File: config.mk
export PLATFORM = ihp-sg13g2
export DESIGN_NAME = seg_decode_rx_flat
export DESIGN_NICKNAME = d
export VERILOG_FILES = /design/src/rtl/seg_pkg.sv /design/src/rtl/seg_decode_rx_if.sv /design/src/rtl/seg_fifo.sv /design/src/rtl/seg_decode_rx.sv /design/src/flat_wrapper.sv
export SDC_FILE = /design/constraint.sdc
export NUM_CORES = 1
export LEC_CHECK = 0
export BUFFER_PORTS_ARGS = -buffer_cell sg13g2_buf_1
export CAP_MARGIN = 20
export CORE_AREA = 20 20 112 115
export DETAILED_ROUTE_END_ITERATION = 12
export DIE_AREA = 0 0 132 135
export PLACE_DENSITY = 0.76
export SLEW_MARGIN = 5
export SYNTH_ARGS = -nofsm -noshare
export SYNTH_HDL_FRONTEND = slang
export SYNTH_HIERARCHICAL = 1
export SYNTH_SLANG_ARGS = --single-unit
File: constraint.sdc
create_clock -name clk -period 3.2 [get_ports clk]
set_clock_uncertainty 0.2 [all_clocks]
set_input_delay 0.16 -clock clk [delete_from_list [all_inputs] [get_ports clk]]
set_output_delay 0.16 -clock clk [all_outputs]
set_load 0.02 [all_outputs]
File: src/rtl/seg_pkg.sv
// Shared definitions for the seven-segment receive path: hex font table,
// decode/encode helpers and FIFO entry layout.
package seg_pkg;

  localparam int FIFO_DEPTH_DEF = 4;

  // Active-low g..a patterns, listed F down to 0 so that FONT[d] is digit d.
  localparam logic [15:0][6:0] FONT = {
    7'h0E, 7'h06, 7'h21, 7'h46, 7'h03, 7'h08, 7'h10, 7'h00,
    7'h78, 7'h02, 7'h12, 7'h19, 7'h30, 7'h24, 7'h79, 7'h40
  };

  typedef struct packed {
    logic       dp;
    logic [3:0] digit;
  } entry_t;

  typedef struct packed {
    logic       legal;
    logic [3:0] digit;
  } decode_t;

  function automatic decode_t seg_decode(input logic [6:0] code);
    decode_t r;
    r = '0;
    for (int i = 0; i < 16; i++) begin
      if (FONT[i] == code) begin
        r.legal = 1'b1;
        r.digit = 4'(i);
      end
    end
    return r;
  endfunction

  function automatic logic is_illegal(input logic [6:0] code);
    decode_t r;
    r = seg_decode(code);
    return !r.legal;
  endfunction

  function automatic logic [6:0] seg_encode(input logic [3:0] digit);
    return FONT[digit];
  endfunction

endpackage

File: src/rtl/seg_decode_rx_if.sv
// Pattern input handshake and decoded-digit output handshake.
interface seg_decode_rx_if;
  logic [7:0] seg_in;
  logic       seg_valid;
  logic       seg_ready;
  logic [3:0] val_out;
  logic       dp_out;
  logic       val_valid;
  logic       val_ready;

  modport master (
    output seg_in, seg_valid, val_ready,
    input  seg_ready, val_out, dp_out, val_valid
  );

  modport slave (
    input  seg_in, seg_valid, val_ready,
    output seg_ready, val_out, dp_out, val_valid
  );
endinterface

File: src/rtl/seg_fifo.sv
// First-word-fall-through FIFO with occupancy output; pointers wrap modulo DEPTH.
module seg_fifo #(
  parameter int DEPTH = 4,
  parameter int WIDTH = 5
) (
  input  logic                   clk,
  input  logic                   resetn,
  input  logic                   push,
  input  logic [WIDTH-1:0]       din,
  input  logic                   pop,
  output logic [WIDTH-1:0]       dout,
  output logic                   valid,
  output logic [$clog2(DEPTH):0] level
);
  localparam int AW = $clog2(DEPTH);
  localparam logic [AW:0] FULL = (AW+1)'(DEPTH);

  logic [WIDTH-1:0] mem [DEPTH];
  logic [AW-1:0]    wptr;
  logic [AW-1:0]    rptr;
  logic             do_push;
  logic             do_pop;

  assign valid   = (level != '0);
  assign do_push = push && (level != FULL);
  assign do_pop  = pop && valid;
  assign dout    = valid ? mem[rptr] : '0;

  // NOTE: storage has no reset; the head is gated by valid, so stale words are never visible.
  always_ff @(posedge clk) begin
    if (do_push) mem[wptr] <= din;
  end

  always_ff @(posedge clk or negedge resetn) begin
    if (!resetn) begin
      wptr  <= '0;
      rptr  <= '0;
      level <= '0;
    end else begin
      if (do_push) wptr <= wptr + 1'b1;
      if (do_pop)  rptr <= rptr + 1'b1;
      level <= level + (AW+1)'(do_push) - (AW+1)'(do_pop);
    end
  end
endmodule

File: src/rtl/seg_decode_rx.sv
// Seven-segment pattern receiver: one-entry decode stage, illegal-code drop
// with saturating error count, and a FWFT output FIFO.
module seg_decode_rx
  import seg_pkg::*;
#(
  parameter int FIFO_DEPTH = FIFO_DEPTH_DEF,
  parameter int ERR_W      = 8
) (
  input  logic                        clk,
  input  logic                        resetn,
  seg_decode_rx_if.slave              bus,
  output logic                        err_pulse,
  output logic [ERR_W-1:0]            err_count,
  output logic [$clog2(FIFO_DEPTH):0] level
);
  logic    ready_en;
  logic    dec_valid;
  logic    [7:0] dec_pat;
  decode_t dec;
  logic    push;
  logic    bad;
  logic    accept;
  logic    fifo_valid;
  entry_t  din;
  entry_t  head;

  // NOTE: every always_comb output gets a default first so no path can infer a latch.
  always_comb begin
    dec       = seg_decode(dec_pat[6:0]);
    bad       = 1'b0;
    push      = 1'b0;
    din       = '0;
    if (dec_valid) begin
      bad  = !dec.legal;
      push = dec.legal;
    end
    din.dp    = dec_pat[7];
    din.digit = dec.digit;
  end

  // The decode stage always drains on the next edge, so counting it here keeps pushes from overflowing.
  assign bus.seg_ready = ready_en && ((int'(level) + int'(dec_valid)) < FIFO_DEPTH);
  assign accept        = bus.seg_valid && bus.seg_ready;

  always_ff @(posedge clk or negedge resetn) begin
    if (!resetn) begin
      ready_en  <= 1'b0;
      dec_valid <= 1'b0;
      dec_pat   <= '0;
      err_pulse <= 1'b0;
      err_count <= '0;
    end else begin
      ready_en  <= 1'b1;
      dec_valid <= accept;
      if (accept) dec_pat <= bus.seg_in;
      err_pulse <= bad;
      if (bad && (err_count != '1)) err_count <= err_count + 1'b1;
    end
  end

  seg_fifo #(
    .DEPTH (FIFO_DEPTH),
    .WIDTH ($bits(entry_t))
  ) u_fifo (
    .clk    (clk),
    .resetn (resetn),
    .push   (push),
    .din    (din),
    .pop    (bus.val_ready),
    .dout   (head),
    .valid  (fifo_valid),
    .level  (level)
  );

  assign bus.val_valid = fifo_valid;
  assign bus.val_out   = head.digit;
  assign bus.dp_out    = head.dp;
endmodule
File: src/flat_wrapper.sv
// flat-port wrapper written by rule: the top's interface ports become plain ports
module seg_decode_rx_flat import seg_pkg::*;
#(
  parameter int FIFO_DEPTH = FIFO_DEPTH_DEF,
  parameter int ERR_W      = 8
)
  (clk, resetn, err_pulse, err_count, level, bus_seg_in, bus_seg_valid, bus_val_ready, bus_seg_ready, bus_val_out, bus_dp_out, bus_val_valid);
  seg_decode_rx_if bus_i ();
  input  logic clk;
  input  logic resetn;
  output logic err_pulse;
  output logic [ERR_W-1:0] err_count;
  output logic [$clog2(FIFO_DEPTH):0] level;
  input wire logic [$bits(bus_i.seg_in)-1:0] bus_seg_in;
  input wire logic [$bits(bus_i.seg_valid)-1:0] bus_seg_valid;
  input wire logic [$bits(bus_i.val_ready)-1:0] bus_val_ready;
  output wire logic [$bits(bus_i.seg_ready)-1:0] bus_seg_ready;
  output wire logic [$bits(bus_i.val_out)-1:0] bus_val_out;
  output wire logic [$bits(bus_i.dp_out)-1:0] bus_dp_out;
  output wire logic [$bits(bus_i.val_valid)-1:0] bus_val_valid;
  assign bus_i.seg_in = bus_seg_in;
  assign bus_i.seg_valid = bus_seg_valid;
  assign bus_i.val_ready = bus_val_ready;
  assign bus_seg_ready = bus_i.seg_ready;
  assign bus_val_out = bus_i.val_out;
  assign bus_dp_out = bus_i.dp_out;
  assign bus_val_valid = bus_i.val_valid;
  seg_decode_rx #(.FIFO_DEPTH(FIFO_DEPTH), .ERR_W(ERR_W)) u_core (.clk(clk), .resetn(resetn), .bus(bus_i), .err_pulse(err_pulse), .err_count(err_count), .level(level));
endmodule
=== After elaboration in Yosys (flattened, before gate mapping) ===
Memory sizes are Yosys's and may differ from the RTL's.
Index checks and enable logic that the tools add are counted.

* Multiplexer cells: 21
* Magnitude comparators: 1
* Reduce and logical (&&, ||, !) cells: 8
* Add/sub/neg operators: 6
* Equal/unequal tests: 17

{| class="wikitable"
|+ Operators by type and width
! kind !! number
|-
| 5-bit two-way mux || 17
|-
| 32-bit by 4-bit less-than comparator with 1-bit output (second input constant) || 1
|-
| 7-bit equality test (first input constant) || 4
|-
| 5-bit by 7-bit equality test with 1-bit output (first input constant) || 3
|-
| 6-bit by 7-bit equality test with 1-bit output (first input constant) || 3
|-
| 2-bit by 7-bit equality test with 1-bit output (first input constant) || 2
|-
| 4-bit by 7-bit equality test with 1-bit output (first input constant) || 2
|-
| 8-bit by 1-bit adder with 8-bit output (second input constant) || 1
|-
| 8-bit inequality test (second input constant) || 1
|-
| 3-bit by 7-bit equality test with 1-bit output (first input constant) || 1
|-
| 7-bit zero test || 1
|-
| 1-bit logical AND || 5
|-
| 2-bit by 1-bit adder with 2-bit output (second input constant) || 2
|-
| 3-bit by 1-bit adder with 4-bit output || 1
|-
| 1-bit two-way mux || 4
|-
| 3-bit by 1-bit adder with 3-bit output || 1
|-
| 3-bit inequality test (second input constant) || 1
|-
| 3-bit nonzero test || 1
|-
| 3-bit by 1-bit subtractor with 3-bit output || 1
|-
| 1-bit zero test || 1
|}

* Bits in registers: 26
* Memories kept: 1
* Memory bits (writable): 20
* Input bits: 12
* Output and inout port bits: 19

{| class="wikitable"
|+ Memories
! memory !! words !! bits a word !! read ports !! clocked after Yosys merged registers in !! write ports !! RTL line !! RTL
|-
| u_core.u_fifo.mem || 4 || 5 || 1 || 0 || 1 || seg_fifo.sv:18 || <nowiki>logic [WIDTH-1:0] mem [DEPTH];</nowiki>
|}

=== Depth between registers and ports, before layout ===
Gate-level depths: netlist of run 1.

* Depth after elaboration: 21
* Gate-level depth with buffers: 11

=== Modules after synthesis ===
Netlist of run 1, hierarchy kept.

{| class="wikitable"
|+ Modules (own cells, without submodules)
! module !! cells each !! instances !! area each (um^2)
|-
| seg_fifo || 104 || 1 || 2453.1
|-
| seg_decode_rx || 114 || 1 || 2010.2
|}

=== Worst setup path before layout of run 1 ===
Ideal clock, no wire load.

* Path type: reg-to-reg
* From: reg u_core.dec_pat[0]
* To: mem u_core.u_fifo.mem[2][1]
* Buffers on the path: 3
* Arrival time: 1498 ps
* Cell stages (with the launch flop): 12
* Setup slack: 1379 ps
* Required time: 2877 ps
* Cells stage by stage: dfrbpq_1 -> buf_8 -> or2_2 -> nor4_1 -> a221oi_1 -> and4_1 -> buf_8 -> nor2b_1 -> nor2b_1 -> and3_1 -> buf_4 -> mux2_1

* Cells in the longest elaborated chain, start to end: 21
* Elaborated cells between the ends (all ways): 36
* Those cells by class: eq/ne: 15; mux: 19; reduce/logical: 2

{| class="wikitable"
|+ RTL lines
! what !! RTL line !! RTL
|-
| from (decl) || seg_decode_rx.sv:18 || <nowiki>logic [7:0] dec_pat;</nowiki>
|-
| from (signal assigned) || seg_decode_rx.sv:55 || <nowiki>if (accept) dec_pat <= bus.seg_in;</nowiki>
|-
| 7-bit equality test || seg_pkg.sv:27 || <nowiki>if (FONT[i] == code) begin</nowiki>
|-
| 5-bit two-way mux (15 in series) || seg_pkg.sv:27 ||
|-
| 5-bit two-way mux * || seg_pkg.sv:27 ||
|-
| 1-bit two-way mux * || seg_decode_rx.sv:33 || <nowiki>if (dec_valid) begin</nowiki>
|-
| via u_core.push || seg_decode_rx.sv:20 || <nowiki>logic push;</nowiki>
|-
| 1-bit logical AND * || seg_fifo.sv:25 || <nowiki>assign do_push = push && (level != FULL);</nowiki>
|-
| 1-bit two-way mux * || seg_fifo.sv:31 || <nowiki>if (do_push) mem[wptr] <= din;</nowiki>
|-
| 1-bit two-way mux (not written as such) * || seg_fifo.sv:31 ||
|-
| to (decl) || seg_fifo.sv:18 ||
|}

Mark *: on every way through the listed nets, which the timed path passes. The rest lies on a longest branch.

=== Worst setup path in the final report of run 1 ===
* From: reg u_core.dec_pat[4]
* To: mem u_core.u_fifo.mem[1][3]

Same word-level chain as after synthesis.

==> out/metrics.cfg, run 1 <==
[outcome]
outcome = complete, no violations

[clock_tree]
clock_path_buffers = 2
cts-buffers-inserted = 9
cts_setup_buffers = 0
root_buffer = buf_4
clkTransAtPathRegs_ps = 50
cts_sinks = 46
clock_latency_ps = 230
htree_num_levels = 3
cts_tree = built

[sta]
slew-limit-headroom_pct = 87.7
whs_ps = 78.6
finalCritPeriodShare_pct = 66.0
tightest_slew_ps = 309
hold_violations = 0
period_minus_slack_ps = 2110
max_freq_mhz = 474
setup_viol = 0
rsz0062_at_grt = false
drv_fanout = 0
setup_ws_ps = 1090
tns_ps = 0
slew_violations = 0

[floorplanning]
nWellTaps = 0
core_um2 = 8320
core.rowCount = 24
design.die.area_um2 = 17800
die_w_um = 132
start_util_pct = 53.7
die_h_um = 135
io_pins = 31

[setup_path]
critPathLaunchType = flop
reg2regPathDepth = 10
reg2reg_from = u_core/dec_pat[4]
end_kind = flop
cp_max_fo = 8
reg2reg_setup_slack_ps = 1090
slowest_delay_ps = 220
r2r_end = u_core/u_fifo/mem[1][3]
critPathMostFrequentCell = and2_1
required_ps = 3110
cp_cell_sequence = buf_1 -> and2_1 -> nand4_1 -> and3_1 -> and4_1 -> nor2b_1 -> and2_1 -> o21ai_1 -> nor2_2 -> mux2_1
crit_type = flop to flop
arrival_ps = 2020
cp_slowest_cell = dfrbpq_1

[global_route]
grt_overflow = 0
grt_usage_pct = 5.69
grt_pass1_wl_um = 11200
grt_pass1_vias = 1773
antenna_found_initial = 0
grt_max_degree = 9

[logic_synthesis]
muxShareOfSynthArea_pct = 15.7
synth_warnings = 5
yosys.area_share.simple_pct = 18.6
synth_area_per_cell_um2 = 20.5
synth.distinct_cells = 36
seq_area_frac_synth_pct = 50.5
synth_compound_area_share_pct = 4.63
synthXorXnorAreaFrac_pct = 3.25
synth_comb_area_leader = simple AND/OR/NAND/NOR gates
syn_inst = 218
ys_ff_latch = 46
syn_area_um2 = 4460

[finish]
area_growth_pct = 10.5
nets = 299
diodes = 0
final_layout_size_suffix_gt1_share_pct = 5.57
stdcell_count = 287

[route]
wirelength_um = 7000
drc_errors = 0
drt_iter0_markers = 109
vias = 1736
ant_nets = 0
avgRoutedWirePerCell_um = 24.4
via_per_inst = 6.05
first_pass_iters = 4

[placement]
placed_cells = 267
pre_cts_ws_ps = 1120
portBuffers = 30
hpwl_um = 5300
gp_congestion = 0.486

[power_and_ir_drop]
power_density_nw_per_um2 = 337
p_leak_nw = 236
power_w = 0.00166
vdd_ir_drop_max_mv = 3.13

[hold_path]
hold_end = u_core/u_fifo/level[0]
min_path_type = input pin to flop
hold_start = bus_val_ready
min_path_cells = 4

[run]
maxCapViolCount = 0

[metrics by stage]
stage          util, %  cell area [um2]
2_1_floorplan        -             4600
3_3_place_gp      55.8             4640
3_5_place_dp      55.8             4640
4_1_cts           59.3             4930
5_1_grt           59.3             4930
6_report          59.3             4930
[worst max-delay path by stage]
stage | slack, ps | startpoint | endpoint
finish | 1090 | u_core/dec_pat[4] | u_core/u_fifo/mem[1][3]
global route | 950 | u_core/dec_pat[4] | u_core/u_fifo/mem[1][0]
CTS | 1100 | u_core/dec_pat[4] | u_core/u_fifo/mem[1][3]
detailed placement | 1120 | u_core/dec_pat[4] | u_core/u_fifo/mem[1][0]
global placement | 1190 | u_core/dec_pat[4] | u_core/u_fifo/mem[1][1]
floorplan | 1380 | u_core/dec_pat[0] | u_core/u_fifo/mem[2][1]
[critical path: cells and delay by family, from the launching register on]
kind | cells | cell delay [ps]
AND/OR/NAND/NOR | 7 | 1100
flip-flops | 1 | 220
multiplexers | 1 | 200
buffers and inverters | 1 | 170
AO/OA/AOI/OAI | 1 | 100
[cells in the final DEF, fill, tap and decap left out, drive strengths merged]
master	synthesis	routed
buf	15	54
dfrbpq	46	46
mux2	28	28
tiehi	2	21
nand3	12	12
and2	11	11
nor2b	11	11
nand2	11	11
dlygate4sd3	0	9
o21ai	9	9
inv	6	8
xnor2	8	8
nor2	8	8
nand4	7	7
nor3	7	7
nand2b	6	6
mux4	5	5
a22oi	4	4
and4	4	4
and3	3	3
a21oi	3	3
nor4	2	2
a221oi	2	2
xor2	2	2
a21o	2	2
or2	2	2
or4	1	1
nand3b	1	1
[cell usage after synthesis]
cell type | number | share of area [%]
nor2_1 | 5 | 0.81
or2_1 | 1 | 0.20
mux4_1 | 5 | 4.3
a21oi_1 | 3 | 0.61
nor2_2 | 3 | 0.73
xor2_1 | 2 | 0.65
tiehi | 2 | 0.33
nor3_2 | 1 | 0.37
nor4_1 | 2 | 0.49
buf_8 | 7 | 3.7
buf_2 | 4 | 0.81
and4_2 | 1 | 0.37
o21ai_1 | 9 | 1.8
buf_1 | 1 | 0.16
and3_1 | 3 | 0.85
a221oi_1 | 2 | 0.65
and2_1 | 11 | 2.2
nand3_1 | 12 | 2.4
mux2_1 | 28 | 11
dfrbpq_1 | 46 | 50
xnor2_1 | 8 | 2.6
nand4_1 | 7 | 1.7
nand2_1 | 10 | 1.6
nor2b_1 | 11 | 2.2
a21o_1 | 2 | 0.57
nor3_1 | 6 | 1.2
and4_1 | 3 | 0.98
nand2_2 | 1 | 0.24
buf_4 | 2 | 0.65
nand3b_1 | 1 | 0.28
inv_1 | 6 | 0.73
or2_2 | 1 | 0.24
a22oi_1 | 4 | 0.97
nand2b_1 | 6 | 1.2
buf_16 | 1 | 1.0
or4_1 | 1 | 0.33
[sequential cells by signal, summed over array words and instances, names as in the netlist]
register / count
u_core/u_fifo/rptr: 2
u_core/u_fifo/mem: 20
u_core/dec_pat: 8
u_core/u_fifo/wptr: 2
u_core/err_count: 8
u_core/err_pulse: 1
u_core/u_fifo/level: 3
u_core/ready_en: 1
u_core/dec_valid: 1
[where the power goes]
group          switching [W]  total (W)  internal (W)
clock network       0.000122   0.000228      0.000105
logic               0.000163   0.000372      0.000209
registers          0.0000940    0.00106      0.000969
[metal layers]
metal,up-vias,wire length (um),GRT usage (%)
Metal1,925,-,-
Metal2,773,3850,15.7
Metal3,38,2950,8.17
Metal4,0,195,0
Metal5,-,0,0
[final cells by class]
type	count	area [um2]
tie	21	152
sequential	46	2250
fill	428	3380
clock buffer	9	131
multi-input combinational	149	1880
timing repair buffer	54	474
clock inverter	2	10.9
inverter	6	32.7
[what timing repair did]
action | 4_1_cts | 5_1_grt
endpoints found under the hold margin | 11 | 0
hold buffers | 9 | 0
resized for setup | 0 | 0
[logic make-up (layout without fill, tap and decap cells)]
group	after synthesis	count (layout)
mux	33	33
other cells	2	21
buf+inv	21	71
xor+xnor	10	10
flops	46	46
simple gates	86	86
compound gates	20	20
(Power assumes the default switching activity.)
==> run 2, diff against run 1 <==
==> constraint.sdc (replaced) <==
create_clock -name clk -period 2 [get_ports clk]
set_clock_uncertainty 0.2 [all_clocks]
set_input_delay 0.1 -clock clk [delete_from_list [all_inputs] [get_ports clk]]
set_output_delay 0.1 -clock clk [all_outputs]
set_load 0.02 [all_outputs]
==> run 2 against run 1 <==
Effect of this change: the run now ends with negative hold slack unresolved; utilization increased by 0.15 points; flip-flop and latch count unchanged; first-iteration DRC count decreased by 26%; critical path depth unchanged; via count increased by 0.69%.
==> out/metrics.cfg, run 2 (same netlist as run 1, synthesis figures left out) <==
[setup_path]
end_kind = flop
critPathMostFrequentCell = o21ai_1
cp_max_fo = 8
reg2reg_setup_slack_ps = 150
crit_buf_inv = 1
crit_type = flop to flop
critical-path-top-delay-family = simple AND/OR/NAND/NOR gates
slowest_delay_ps = 250
required_ps = 1910
arrival_ps = 1760
cp_cell_sequence = buf_1 -> nand4_1 -> o21ai_1 -> a22oi_1 -> and4_1 -> nor2b_1 -> and2_1 -> o21ai_1 -> nor2_2 -> mux2_1
cp_slowest_cell = dfrbpq_1
critPathLaunchType = flop

[global_route]
grt_pass1_vias = 1747
antenna_found_initial = 0
grt_max_degree = 9
grt_overflow = 0
grt_usage_pct = 5.65
grt_pass1_wl_um = 11100

[finish]
nets = 302
largest_reg_flops = 20
regArea_um2 = 2250
final_layout_size_suffix_gt1_share_pct = 5.52
final_common_cell = buf_1
largest_register = u_core/u_fifo/mem
mostFrequentLayoutCells = buf_1, dfrbpq_1, mux2_1
area_growth_pct = 10.8
reg_top3 = u_core/u_fifo/mem: 20 flops, u_core/dec_pat: 8 flops, u_core/err_count: 8 flops
fill_cells = 427
multi_input_area_um2 = 1880
final_core_util_pct = 59.5
diodes = 0

[sta]
drv_fanout = 0
slew_violations = 0
hold_violations = 2
max_freq_mhz = 540
tns_ps = 0
period_minus_slack_ps = 1850
tightest_slew_ps = 300
slew-limit-headroom_pct = 88.0
setup_viol = 0
rsz0062_at_grt = false
finalCritPeriodShare_pct = 92.5
whs_ps = -3.51

[floorplanning]
nWellTaps = 0
die_h_um = 135
die_w_um = 132
io_pins = 31
core.rowCount = 24
core_um2 = 8320
start_util_pct = 53.7
design.die.area_um2 = 17800

[clock_tree]
clock_path_buffers = 2
cts_setup_buffers = 0
cts_sinks = 46
cts_tree = built
clock_latency_ps = 230
cts-buffers-inserted = 9
htree_num_levels = 3
clkTransAtPathRegs_ps = 50
root_buffer = buf_4

[power_and_ir_drop]
power_frac_seq_pct = 64.2
p_sw_share_pct = 22.7
p_sw_w = 0.000604
comb_power_share_pct = 22.1
pwr-share-clk_pct = 13.7
power_density_nw_per_um2 = 537
p_leak_nw = 236
vdd_ir_drop_max_mv = 11.8
p_int_w = 0.00205

[route]
first_pass_iters = 4
dr.max_layer_used = Metal4
avgRoutedWirePerCell_um = 24.1
metal4_length_um = 220
drc_errors = 0
via_per_inst = 6.03
vias = 1748
metal2Wirelength_um = 3890
drt_iter0_markers = 81
ant_nets = 0
metal3_length_um = 2880
wirelength_um = 6990

[run]
maxCapViolCount = 0

[outcome]
violations = negative hold slack
outcome = finished with violations

[placement]
hpwl_um = 5440
portBuffers = 30
gp_congestion = 0.494

[hold_path]
min_path_type = input pin to asynchronous set/reset pin

==> run 2: metal layers <==
metal   global-route usage [%]  vias up
Metal5                       0        -
Metal2                    15.8      770
Metal4                       0        0
Metal1                       -      937
Metal3                    7.93       41
==> run 2: layout make-up <==
cell class | count | area share [%]
inverters | 6 | 0.660
tie cells | 21 | 3.08
flip-flops and latches | 46 | 45.6
repair buffers | 57 | 9.83
clock inverters | 2 | 0.220
multi-input cells | 149 | 38.0
clock buffers | 9 | 2.64
==> run 2: path summary, 6_finish.rpt <==
check,start,to,cells after the start
max,u_core/dec_pat[5],u_core/u_fifo/mem[1][0],10
min,resetn,u_core/ready_en,1
max reg2reg,u_core/dec_pat[5],u_core/u_fifo/mem[1][0],10
min reg2reg,u_core/err_count[4],u_core/err_count[4],1
max in group asynchronous,resetn,u_core/u_fifo/rptr[0],2
min in group clk,bus_val_ready,u_core/u_fifo/level[0],4
==> run 2: power by group through the flow <==
| stage | Sequential (W) | Combinational [W] | Clock [W] |
|---|---|---|---|
| after global placement | 0.00172 | 0.000573 | 0 |
| after CTS | 0.00171 | 0.000598 | 0.000375 |
| final | 0.00171 | 0.000588 | 0.000364 |
| after detailed placement | 0.00173 | 0.000586 | 0 |
| after floorplan | 0.00168 | 0.000539 | 0 |
| after global routing | 0.00173 | 0.000642 | 0.000400 |
==> run 2: what timing repair did <==
item | 4_1_cts | 5_1_grt
setup endpoints to repair | 0 | 0
hold buffers | 8 | 0
endpoints found under the hold margin | 8 | 0
gates resized for setup | 0 | 0
==> run 2: stage by stage <==
stage | setup WS [ps] | cells | hold WS, ps | cell area, um2 | total power (W)
detailed placement | 170 | 271 | 58.1 | 4670 | 0.00231
floorplan | 179 | 237 | -4.43 | 4600 | 0.00222
global route | 24.8 | 290 | 7.31 | 4950 | 0.00277
finish | 149 | 290 | -3.51 | 4950 | 0.00266
CTS | 143 | 290 | 7.11 | 4950 | 0.00268
global placement | 200 | 271 | 59.7 | 4670 | 0.00229
==> run 3, diff against run 2 <==
--- a/config.mk
+++ b/config.mk
@@ -5,12 +5,13 @@
 export SDC_FILE = /design/constraint.sdc
 export NUM_CORES = 1
 export LEC_CHECK = 0
+export ABC_AREA = 1
 export BUFFER_PORTS_ARGS = -buffer_cell sg13g2_buf_1
 export CAP_MARGIN = 20
-export CORE_AREA = 20 20 112 115
+export CORE_AREA = 20 20 111 114
 export DETAILED_ROUTE_END_ITERATION = 12
-export DIE_AREA = 0 0 132 135
-export PLACE_DENSITY = 0.76
+export DIE_AREA = 0 0 131 134
+export PLACE_DENSITY = 0.79
 export SLEW_MARGIN = 5
 export SYNTH_ARGS = -nofsm -noshare
 export SYNTH_HDL_FRONTEND = slang
==> run 3 against run 2 <==
Effect of this change: the flow now finishes without violations; synthesized cell count is 47% higher; die area is 1.5% lower; non-clock buffer count is 4 higher.
==> out/metrics.cfg, run 3 <==
[route]
wirelength_um = 7880
first_pass_iters = 4
metal3_length_um = 3240
vias = 2196
avgRoutedWirePerCell_um = 19.5
via_per_inst = 5.44
metal2Wirelength_um = 4500
metal4_length_um = 131
drt_iter0_markers = 105
drc_errors = 0
dr.max_layer_used = Metal4
ant_nets = 0

[global_route]
grt_usage_pct = 6.54
antenna_found_initial = 0
grt_max_degree = 9
grt_pass1_wl_um = 13000
grt_pass1_vias = 2170
grt_overflow = 0

[power_and_ir_drop]
p_leak_nw = 200
power_density_nw_per_um2 = 545
vdd_ir_drop_max_mv = 5.14

[sta]
tns_ps = 0
hold_violations = 0
rsz0062_at_grt = false
slew-limit-headroom_pct = 84.3
slew_violations = 0
finalCritPeriodShare_pct = 90.9
max_freq_mhz = 550
drv_fanout = 0
tightest_slew_ps = 393
setup_viol = 0
period_minus_slack_ps = 1820

[logic_synthesis]
syn_inst = 320
syn_area_um2 = 4630
synth-main-ff-cell = dfrbpq_1
yosysTopAreaCell = dfrbpq_1
ys_top_cells_by_area = dfrbpq_1, nand2_1, o21ai_1
synth_top_cell_area_share_pct = 48.7
synth.distinct_cells = 28
synth_area_per_cell_um2 = 14.5
synth_common_cells = nand2_1, dfrbpq_1, inv_1
ys_ff_latch = 46
synth_warnings = 5
synth_most_common_cell = nand2_1
seq_area_frac_synth_pct = 48.7

[clock_tree]
clock_latency_ps = 230
cts-buffers-inserted = 9
clkTransAtPathRegs_ps = 50
cts_tree = built
htree_num_levels = 3
clock_path_buffers = 2
root_buffer = buf_4
cts_sinks = 46

[setup_path]
slowest_delay_ps = 390
arrival_ps = 1740
cp_max_fo = 7
cp_cell_sequence = nor2b_1 -> and2_1 -> nand2_1 -> nor2_1 -> dlygate4sd3_1 -> a21oi_1 -> dlygate4sd3_1
crit_buf_inv = 2
crit_type = flop to flop
cp_slowest_cell = dlygate4sd3_1
critPathLaunchType = flop
critical-path-top-delay-family = buffers and inverters
critPathMostFrequentCell = dlygate4sd3_1
required_ps = 1920
reg2reg_setup_slack_ps = 180
reg2regPathDepth = 7
cp.depth = 7
end_kind = flop

[floorplanning]
core.rowCount = 24
core_um2 = 8230
start_util_pct = 56.2
die_h_um = 134
io_pins = 31
die_w_um = 131
design.die.area_um2 = 17600
nWellTaps = 0

[finish]
final_core_util_pct = 65.7
regArea_um2 = 2250
largest_reg_flops = 20
fill_cells = 434
mostFrequentLayoutCells = nand2_1, dfrbpq_1, buf_1
diodes = 0
nets = 416
largest_register = u_core/u_fifo/mem
final_common_cell = nand2_1
reg_top3 = u_core/u_fifo/mem: 20 flops, u_core/dec_pat: 8 flops, u_core/err_count: 8 flops
area_growth_pct = 16.9
final_layout_size_suffix_gt1_share_pct = 12.6
multi_input_area_um2 = 2060

[hold_path]
min_path_cells = 2
min_path_type = flop to flop

[placement]
portBuffers = 30
gp_congestion = 0.494
hpwl_um = 6080

[outcome]
outcome = complete, no violations

[run]
maxCapViolCount = 0

run 3: cell types whose count changed after synthesis, moves of 15 or more:
cell,change
nor2_1,+15
inv_1,+27
o21ai_1,+17
nand2_1,+53
mux2_1,-27
a21oi_1,+16
run 3: timing repair:
item / CTS / global route
setup buffers: 0 / 3
endpoints found under the setup margin: 0 / 16
resized for setup: 0 / 4
hold buffers: 13 / 0
hold endpoints to repair: 15 / 0
run 3: worst reg2reg max path, delay by kind of cell (launching register included):
family / cells / stage delay (ps)
buffers and inverters: 2 / 770
flip-flops: 1 / 250
AO/OA/AOI/OAI: 1 / 30
AND/OR/NAND/NOR: 4 / 460
run 3: logic make-up (layout without fill, tap and decap cells):
family	Yosys count	in the layout	synth area share, %
AND/OR/NAND/NOR	166	166	31.1
AO/OA/AOI/OAI	47	47	9.45
XOR/XNOR	11	11	3.45
multiplexers	1	1	0.392
other	2	21	0.314
flip-flops	46	46	48.7
buffers and inverters	47	112	6.59
run 3: stage by stage:
step | setup slack [ps] | total power (W) | std cells | area [um2] | hold slack, ps
after floorplan | 433 | 0.00231 | 339 | 4760 | -2.99
after global placement | 148 | 0.00255 | 377 | 5020 | 72.9
after detailed placement | 99.2 | 0.00257 | 377 | 5020 | 77.0
after CTS | 76.5 | 0.00297 | 401 | 5370 | 92.3
after global routing | 19.2 | 0.00311 | 404 | 5410 | 99.5
final | 181 | 0.00295 | 404 | 5410 | 89.3
run 3: power by group:
part           internal [W]  total (W)  switching (W)
logic              0.000336   0.000876       0.000540
registers           0.00154    0.00170       0.000162
clock network      0.000168   0.000369       0.000200
total               0.00205    0.00295       0.000902
run 3: cell type report:
| class | count | share of cell area [%] |
|---|---|---|
| Multi-Input combinational cell | 225 | 38.1 |
| Sequential cell | 46 | 41.7 |
| Tie cell | 21 | 2.82 |
| Clock inverter | 2 | 0.201 |
| Inverter | 40 | 4.33 |
| Timing Repair Buffer | 61 | 10.5 |
| Clock buffer | 9 | 2.42 |
run 3: final timing paths:
path	startpoint	endpoint
min reg2reg	u_core/u_fifo/mem[0][4]	u_core/u_fifo/mem[0][4]
max	u_core/u_fifo/level[2]	u_core/dec_pat[1]
max in group asynchronous	resetn	u_core/u_fifo/rptr[1]
min	u_core/u_fifo/mem[0][4]	u_core/u_fifo/mem[0][4]
min in group asynchronous	resetn	u_core/dec_valid
max reg2reg	u_core/u_fifo/level[2]	u_core/dec_pat[1]
run 3: metal layers:
metal   up-vias  GRT usage [%]
Metal1     1200              -
Metal2      961           18.1
Metal3       35           9.33
Metal4        0              0
Metal5        -              0
